--- src/rtl/regfile_seq.sv ---
// regfile_seq: drives the 32x64 register file ports to bulk-load X0..X30 from a stream
// or dump X0..X31 to a stream, reading two registers per pass.
module regfile_seq #(
  parameter int N       = 64,
  parameter int LAST_WR = 30
) (
  input  logic         clk,
  input  logic         reset,
  input  logic         start,
  input  logic         mode,
  output logic         busy,
  output logic         done,
  output logic [4:0]   ra1,
  output logic [4:0]   ra2,
  input  logic [N-1:0] rd1,
  input  logic [N-1:0] rd2,
  output logic         we3,
  output logic [4:0]   wa3,
  output logic [N-1:0] wd3,
  input  logic         in_valid,
  output logic         in_ready,
  input  logic [N-1:0] in_data,
  output logic         out_valid,
  input  logic         out_ready,
  output logic [N-1:0] out_data,
  output logic [4:0]   out_addr
);
  typedef enum logic [2:0] {S_IDLE, S_LOAD, S_DUMP_RD, S_DUMP_O0, S_DUMP_O1, S_DONE} state_t;
  state_t r_state, w_next;
  logic [4:0] r_idx, w_idx_nxt, w_idx1;
  logic [N-1:0] r_buf0, r_buf1;
  logic w_o0, w_o1, w_rd;
  assign w_idx1 = r_idx + 5'd1;
  assign w_o0 = r_state == S_DUMP_O0;
  assign w_o1 = r_state == S_DUMP_O1;
  assign w_rd = r_state == S_DUMP_RD;
  assign busy = r_state != S_IDLE;
  assign done = r_state == S_DONE;
  assign in_ready = r_state == S_LOAD;
  // load writes pass straight through so the write lands on the handshake edge
  assign we3 = in_ready && in_valid;
  assign wa3 = in_ready ? r_idx : '0;
  assign wd3 = in_ready ? in_data : '0;
  assign ra1 = w_rd ? r_idx : '0;
  assign ra2 = w_rd ? w_idx1 : '0;
  assign out_valid = w_o0 || w_o1;
  assign out_data = w_o0 ? r_buf0 : w_o1 ? r_buf1 : '0;
  assign out_addr = w_o0 ? r_idx : w_o1 ? w_idx1 : '0;
  always_comb begin
    w_next = r_state;
    w_idx_nxt = r_idx;
    case (r_state)
      S_IDLE: if (start) begin
        w_next = mode ? S_LOAD : S_DUMP_RD;
        w_idx_nxt = '0;
      end
      S_LOAD: if (in_valid) begin
        w_next = r_idx == 5'(LAST_WR) ? S_DONE : S_LOAD;
        w_idx_nxt = w_idx1;
      end
      S_DUMP_RD: w_next = S_DUMP_O0;
      S_DUMP_O0: if (out_ready) w_next = S_DUMP_O1;
      S_DUMP_O1: if (out_ready) begin
        w_next = r_idx == 5'd30 ? S_DONE : S_DUMP_RD;
        w_idx_nxt = r_idx + 5'd2;
      end
      default: w_next = S_IDLE;
    endcase
  end
  always_ff @(posedge clk) begin
    if (reset) begin
      r_state <= S_IDLE;
      r_idx <= '0;
      r_buf0 <= '0;
      r_buf1 <= '0;
    end else begin
      r_state <= w_next;
      r_idx <= w_idx_nxt;
      if (w_rd) begin
        r_buf0 <= rd1;
        r_buf1 <= rd2;
      end
    end
  end
endmodule

--- config.mk ---
export PLATFORM = asap7
export DESIGN_NAME = regfile_seq
export DESIGN_NICKNAME = d
export VERILOG_FILES = /design/src/rtl/regfile_seq.sv
export SDC_FILE = /design/constraint.sdc
export NUM_CORES = 1
export LEC_CHECK = 0
export ABC_AREA = 1
export ABC_CLOCK_PERIOD_IN_PS = 340
export BUFFER_PORTS_ARGS = -buffer_cell BUFx2_ASAP7_75t_R
export CORE_UTILIZATION = 46
export CORNER = WC
export CTS_BUF_LIST = BUFx4_ASAP7_75t_R
export DETAILED_ROUTE_END_ITERATION = 12
export PLACE_DENSITY = 0.84
export SYNTH_ARGS = -nofsm -noshare
export SYNTH_HDL_FRONTEND = slang
export SYNTH_SLANG_ARGS = --single-unit
--- constraint.sdc ---
# times in ps, capacitances in fF
create_clock -name clk -period 340 [get_ports clk]
set_input_delay 0 -clock clk [delete_from_list [all_inputs] [get_ports clk]]
set_output_delay 0 -clock clk [all_outputs]
set_load 2 [all_outputs]
==> results of run 1 <==
## worst max-delay path, stage by stage, from the launching register on
cell and delay (ps):
DFFHQNx3 128, NAND2x2 35, NOR2x2 38, BUFx12f 41
AO32x1 62, BUFx3 36
## layout make-up
class | count | area (um2)
multi-input combinational | 488 | 52.46
timing repair buffer | 996 | 86.20
tap | 112 | 3.266
inverter | 147 | 6.809
fill | 722 | 39.92
clock inverter | 13 | 1.604
sequential | 136 | 39.69
clock buffer | 19 | 1.939
## flip-flops by register name, summed over array words and instances, names as in the netlist
signal and flops:
r_idx 5, r_buf0 64, r_state 3, r_buf1 64
## how the worst min path moves through the flow
stage,startpoint,to,slack (ps),cells after the start
global route,rd1[16],r_buf0[16]$_SDFFE_PP0P_,-4,5
detailed placement,rd1[33],r_buf0[33]$_SDFFE_PP0P_,43,2
CTS,rd2[34],r_buf1[34]$_SDFFE_PP0P_,-31,4
floorplan,rd2[0],r_buf1[0]$_SDFFE_PP0P_,17,1
global placement,rd2[19],r_buf1[19]$_SDFFE_PP0P_,43,2
finish,rd1[16],r_buf0[16]$_SDFFE_PP0P_,4,5
## metal layers
| metal | routed length, um | track usage [%] |
|---|---|---|
| M2 | 1328 | 29.34 |
| M3 | 2519 | 31.62 |
| M4 | 685 | 4.982 |
| M5 | 330 | 4.805 |
| M6 | 0 | 0 |
| M7 | 2 | 0 |
## Yosys cell counts, types with 5 or more instances
cell and instances:
BUFx2 140, AND3x1 66, OA21x2 257, INVx1 143
NOR3x1 5, OAI21x1 13, AO21x1 6, BUFx3 5
AO32x1 66, BUFx12f 6, NAND2x1 18, AOI21x1 10
NOR2x1 24, AND2x2 10, DFFHQNx1 136
## stage by stage
| stage | cell area (um2) | cells | hold WS (ps) | TNS (ps) | setup WS, ps |
|---|---|---|---|---|---|
| 3_3_place_gp | 133.0 | 1303 | 42.51 | -2851 | -23.56 |
| 3_5_place_dp | 133.0 | 1303 | 42.68 | -3496 | -29.66 |
| 5_1_grt | 192.0 | 1911 | -4.172 | -22475 | -133.0 |
| 2_1_floorplan | 110.3 | 924 | 17.14 | -1407 | -21.48 |
| 6_report | 192.0 | 1911 | 3.569 | -19664 | -123.7 |
| 4_1_cts | 168.2 | 1651 | -31.45 | -19979 | -112.4 |
## cells in the final DEF, fill, tap and decap left out, types with 3 or more instances in the layout
cell type	n
AND2x4	8
AND3x1	64
AO21x1	6
AO32x1	66
AOI21x1	10
BUFx12f	38
BUFx2	747
BUFx3	150
BUFx4	20
BUFx4f	6
BUFx6f	53
DFFHQNx1	135
INVx1	138
INVx2	5
INVx3	7
NAND2x1	12
NAND2x2	7
NAND3x1	3
NOR2x1	11
NOR2x2	17
NOR3x2	3
OA21x2	257
OAI21x1	13
## kinds of logic (layout without fill, tap and decap cells)
logic type	after synthesis	count (layout)	share of synthesized area [%]
compound gates	355	355	34.52
buf+inv	300	1175	17.45
flops	136	136	36.41
simple gates	131	131	11.32
xor+xnor	2	2	0.2945
## what timing repair did
| action | CTS | global route |
|---|---|---|
| hold buffers | 276 | 237 |
| setup buffers | 28 | 14 |
| cloned | 12 | 12 |
| endpoints found under the hold margin | 136 | 123 |
| resized for setup | 237 | 123 |
| setup endpoints to repair | 289 | 289 |
| pin swaps | 13 | 31 |
## where the power goes
group | internal (mW) | switching [mW]
Sequential | 0.563 | 0.0374
Combinational | 0.664 | 0.550
Clock | 0.0951 | 0.160
==> run metrics, run 1 <==
Synth Area per Inst=0.1179 um2; minimum clock period=463.7 ps; ANT cells=0; drt drc=0; grt ovf=0; antenna-violating nets left=0; maximum VDD drop=approximately 5.3 mV; die area=302.3 um2; TritonCTS clock tree=built; Routed WL=4865 um; largest net degree at the start of global routing=37; Min-Delay Path Class=in2reg; CP Data Required Time=between 300 and 400 ps; top cells by area, synth=DFFHQNx1 36%, OA21x2 24%, BUFx2 9.4%, AO32x1 7.1%, INVx1 5.7%; Sink Count=136; post-synthesis sequential area ratio=36.41%; Die Ht=17.39 um; period utilisation layout=136.4%; Area Growth Syn to Fin=76.23%; final setup fails=289; global-route wire length before repair=5690 um; failing checks=setup timing; DR WL/cell=around 2.5 um; post-synthesis register bit count=between 100 and 150; Slew @ Worst Pin=between 90 and 100 ps; Num CTS Buffers=17; top cell type's share of synthesized area=roughly 36%; total number of vias=13517; worst setup margin=-123.7 ps; Primary FF master, synth=DFFHQNx1; Fin. Hold Viols=0; worst-skew pair later-pin latency=111 ps; synth unique cells=24; DR pass1 iterations=4; Setup crit end kind=output pin; core box area=231.9 um2; reg2reg setup slack=-89 ps; RSZ-0062 raised after global routing=yes; First DRT Iteration DRCs=257; initial core utilization=between 40% and 50%; Top Ports=351; Slew Limit Fails=0; YS warnings=1; fmax=between 2000 and 2500 MHz; Register-to-Register Path Depth=11; Util after Layout=82.78%; IO Port Bufs=350; Mapped Area=108.9 um2; Synth Instances=about 920; status=finished with violations; crit-path max FO=28; Reg2Reg Launch Point=r_state[2]$_SDFFE_PP0P_; crit path to=out_data[29]; vias in the first global route=11046; Root Buffer=BUFx4; Synth area leader=DFFHQNx1; Cell Rows=56; htree depth=4; Bufs on Longest Clock Path=2; share of cells above drive strength 1=74.26%; async set-reset flop share out of synthesis=0%; Final Power=2.072 mW; Final Skew=8.558 ps; arrival time worst endpoint=464 ps; syn nets=approximately 1100; Max-cap violations=0; clock slew seen by the registers of the worst setup and hold paths=41 ps; max_slew headroom=69.54%; aggregate global-route resource usage=14.60%; pwr/cell area=10800 mW/mm2; P_leak=~3200 nW; die extent in x=17.39 um; post-DR vias/cell=7.073; post-DP HPWL=2165 um; Critical Path Start Type=register; final net count=1984; Worst Setup Path Type=reg2out; routability cong.=0.5785; CP startpoint=r_state[1]$_SDFFE_PP0P_; RR Endpoint=r_idx[4]$_SDFFE_PP0P_
No activity file was read; power rests on OpenSTA's default activity.
==> run 2: changes to the inputs <==
- CELL_PAD_IN_SITES_DETAIL_PLACEMENT: not set -> 1
- CELL_PAD_IN_SITES_GLOBAL_PLACEMENT: not set -> 2
- CORE_UTILIZATION: 46 -> 27
==> run 2 against run 1 <==
Effect of this change: the flow still finishes with violations (setup timing); wire length decreased by 2.8%; non-clock buffer count decreased by 6; sequential share of layout area increased by 0.89 points; combinational power decreased by 16%; maximum frequency decreased by 3.3%; utilization decreased by 37 points; clock skew decreased by 0.89 ps; largest power group unchanged; via count decreased by 8.6%; die area increased by 61%; sequential cell count unchanged.
==> run metrics, run 2 (same netlist as run 1, synthesis figures left out) <==
worst-skew pair later-pin latency=115 ps; WHS Path Cells=7; Sink Count=~140; drt drc=0; P_leak=2856 nW; First DRT Iteration DRCs=277; worst setup margin=-139.3 ps; total number of vias=approximately 12000; die extent in x=22.09 um; Setup crit end kind=output pin; ANT cells=0; fmax=2086 MHz; Num CTS Buffers=17; final setup fails=288; largest net degree at the start of global routing=66; RSZ-0062 raised after global routing=yes; CP Data Required Time=340 ps; Crit path max-delay family=flip-flops; grt ovf=0; crit-path max FO=31; Fin. Hold Viols=0; core box area=400.3 um2; Bufs on Longest Clock Path=2; routability cong.=0.5602; minimum clock period=479.3 ps; reg2reg setup slack=-93 ps; DR WL/cell=2.437 um; Hold Crit Start=start; period utilisation layout=141.0%; max_slew headroom=69.41%; Reg2Reg Launch Point=r_state[1]$_SDFFE_PP0P_; maximum VDD drop=3.242 mV; post-DR vias/cell=6.370; TritonCTS clock tree=built; pwr/cell area=a little over 10000 mW/mm2; Max stage delay on crit path=approximately 130 ps; Root Buffer=BUFx4; Final Skew=~7.7 ps; most frequent cells in the layout=787 x BUFx2, 257 x OA21x2, 145 x BUFx3; fill cell count=2944; die area=487.7 um2; Worst Path Buf+Inv=2; Area Growth Syn to Fin=69.05%; Slew @ Worst Pin=~98 ps; aggregate global-route resource usage=about a tenth; Area after DPL=about 140 um2; RR Endpoint=r_buf1[25]$_SDFFE_PP0P_; Die Ht=22.09 um; Routed WL=4728 um; Crit-path slowest cell=DFFHQNx3; arrival time worst endpoint=479 ps; antenna-violating nets left=0; Final Power=1.865 mW; commonest non-fill, non-tap cell in the layout=BUFx2; global-route wire length before repair=5816 um; Hold Path Sink=r_state[0]$_SDFFE_PP0P_; largest registers=r_buf0 x64, r_buf1 x64, r_idx x5; htree depth=4; Top Ports=~350; Slew Limit Fails=0; Min-Delay Path Class=in2reg; Worst Setup Path Type=reg2out; Max-cap violations=0; final net count=1978; Util after Layout=46.00%; Finished Layout Cells=approximately 1900; post-DP HPWL=2575 um; status=finished with violations; IO Port Bufs=350; DP Cell Count=approximately 1400; Cell Rows=74; Register-to-Register Path Depth=7; share of cells above drive strength 1=73.21%; initial core utilization=roughly 27%; DR pass1 iterations=4; failing checks=setup timing; vias in the first global route=10887; cell area after layout=184.1 um2; cells traversed along the worst timing path=NAND2x2, NOR2x2, BUFx12f, AO32x1, BUFx3; clock slew seen by the registers of the worst setup and hold paths=36 ps; Critical Path Start Type=register
==> run 2: changes by cell type in the layout (fill, tap and decap cells not counted), sizes merged <==
| cell | delta |
|---|---|
| BUF | -8 |
| CKINVDC | -2 |
| INV | +3 |
==> run 2: what timing repair did <==
| action | CTS | global route |
|---|---|---|
| pin swaps | 26 | 27 |
| resized for setup | 96 | 92 |
| setup buffers | 9 | 15 |
| hold buffers | 282 | 242 |
| endpoints found under the hold margin | 136 | 122 |
| setup endpoints to repair | 287 | 289 |
==> run 2: through the flow <==
step / setup TNS [ps] / setup slack, ps / hold WS, ps
3_3_place_gp: -4173 / -29.23 / 42.58
4_1_cts: -25208 / -131.8 / -41.11
3_5_place_dp: -5368 / -34.21 / 42.83
6_report: -27816 / -139.3 / 14.34
5_1_grt: -33170 / -163.8 / 5.797
2_1_floorplan: -1407 / -21.48 / 17.14
==> run 2: cell type report <==
cell class                 instances  area, um2  area share [%]
tap                              148      4.316           2.344
timing repair buffer             990      79.48           43.16
clock buffer                      17      1.735          0.9422
clock inverter                    14      1.064          0.5780
sequential                       136      39.70           21.56
multi-input combinational        488      51.21           27.81
inverter                         147      6.648           3.610
==> run 2: tightest hold or removal path, stage by stage <==
cell	delay (ps)
BUFx2	20
BUFx2	27
NOR3x1	25
NOR2x1	25
NAND2x1	24
OAI21x1	19
NOR2x1	14
==> run 2: power breakdown <==
part           leakage [nW]  total, mW  switching (mW)  internal (mW)
clock                  44.0      0.232           0.149         0.0833
sequential              361      0.602          0.0376          0.564
combinational          2450       1.03           0.483          0.546
==> run 2: worst max path at each step <==
stage | slack (ps) | cells past startpoint | start | endpoint
5_1_grt | -164 | 5 | r_state[1]$_SDFFE_PP0P_ | out_data[21]
3_3_place_gp | -29 | 7 | r_state[1]$_SDFFE_PP0P_ | r_idx[4]$_SDFFE_PP0P_
3_5_place_dp | -34 | 7 | r_state[1]$_SDFFE_PP0P_ | r_idx[2]$_SDFFE_PP0P_
2_1_floorplan | -21 | 7 | r_state[2]$_SDFFE_PP0P_ | r_buf0[53]$_SDFFE_PP0P_
4_1_cts | -132 | 6 | r_state[1]$_SDFFE_PP0P_ | out_data[30]
6_report | -139 | 5 | r_state[1]$_SDFFE_PP0P_ | out_data[21]
==> run 2: layer usage <==
| layer | part of all wire (%) | up-vias | wire [um] | track usage, % |
|---|---|---|---|---|
| M4 | 9.9 | 169 | 469 | 3.563 |
| M3 | 52 | 812 | 2458 | 19.87 |
| M1 | - | 4757 | - | - |
| M5 | 3.5 | 0 | 165 | 2.796 |
| M6 | 0 | 0 | 0 | 0 |
| M7 | 0 | - | 0 | 0 |
| M2 | 35 | 6620 | 1634 | 19.39 |
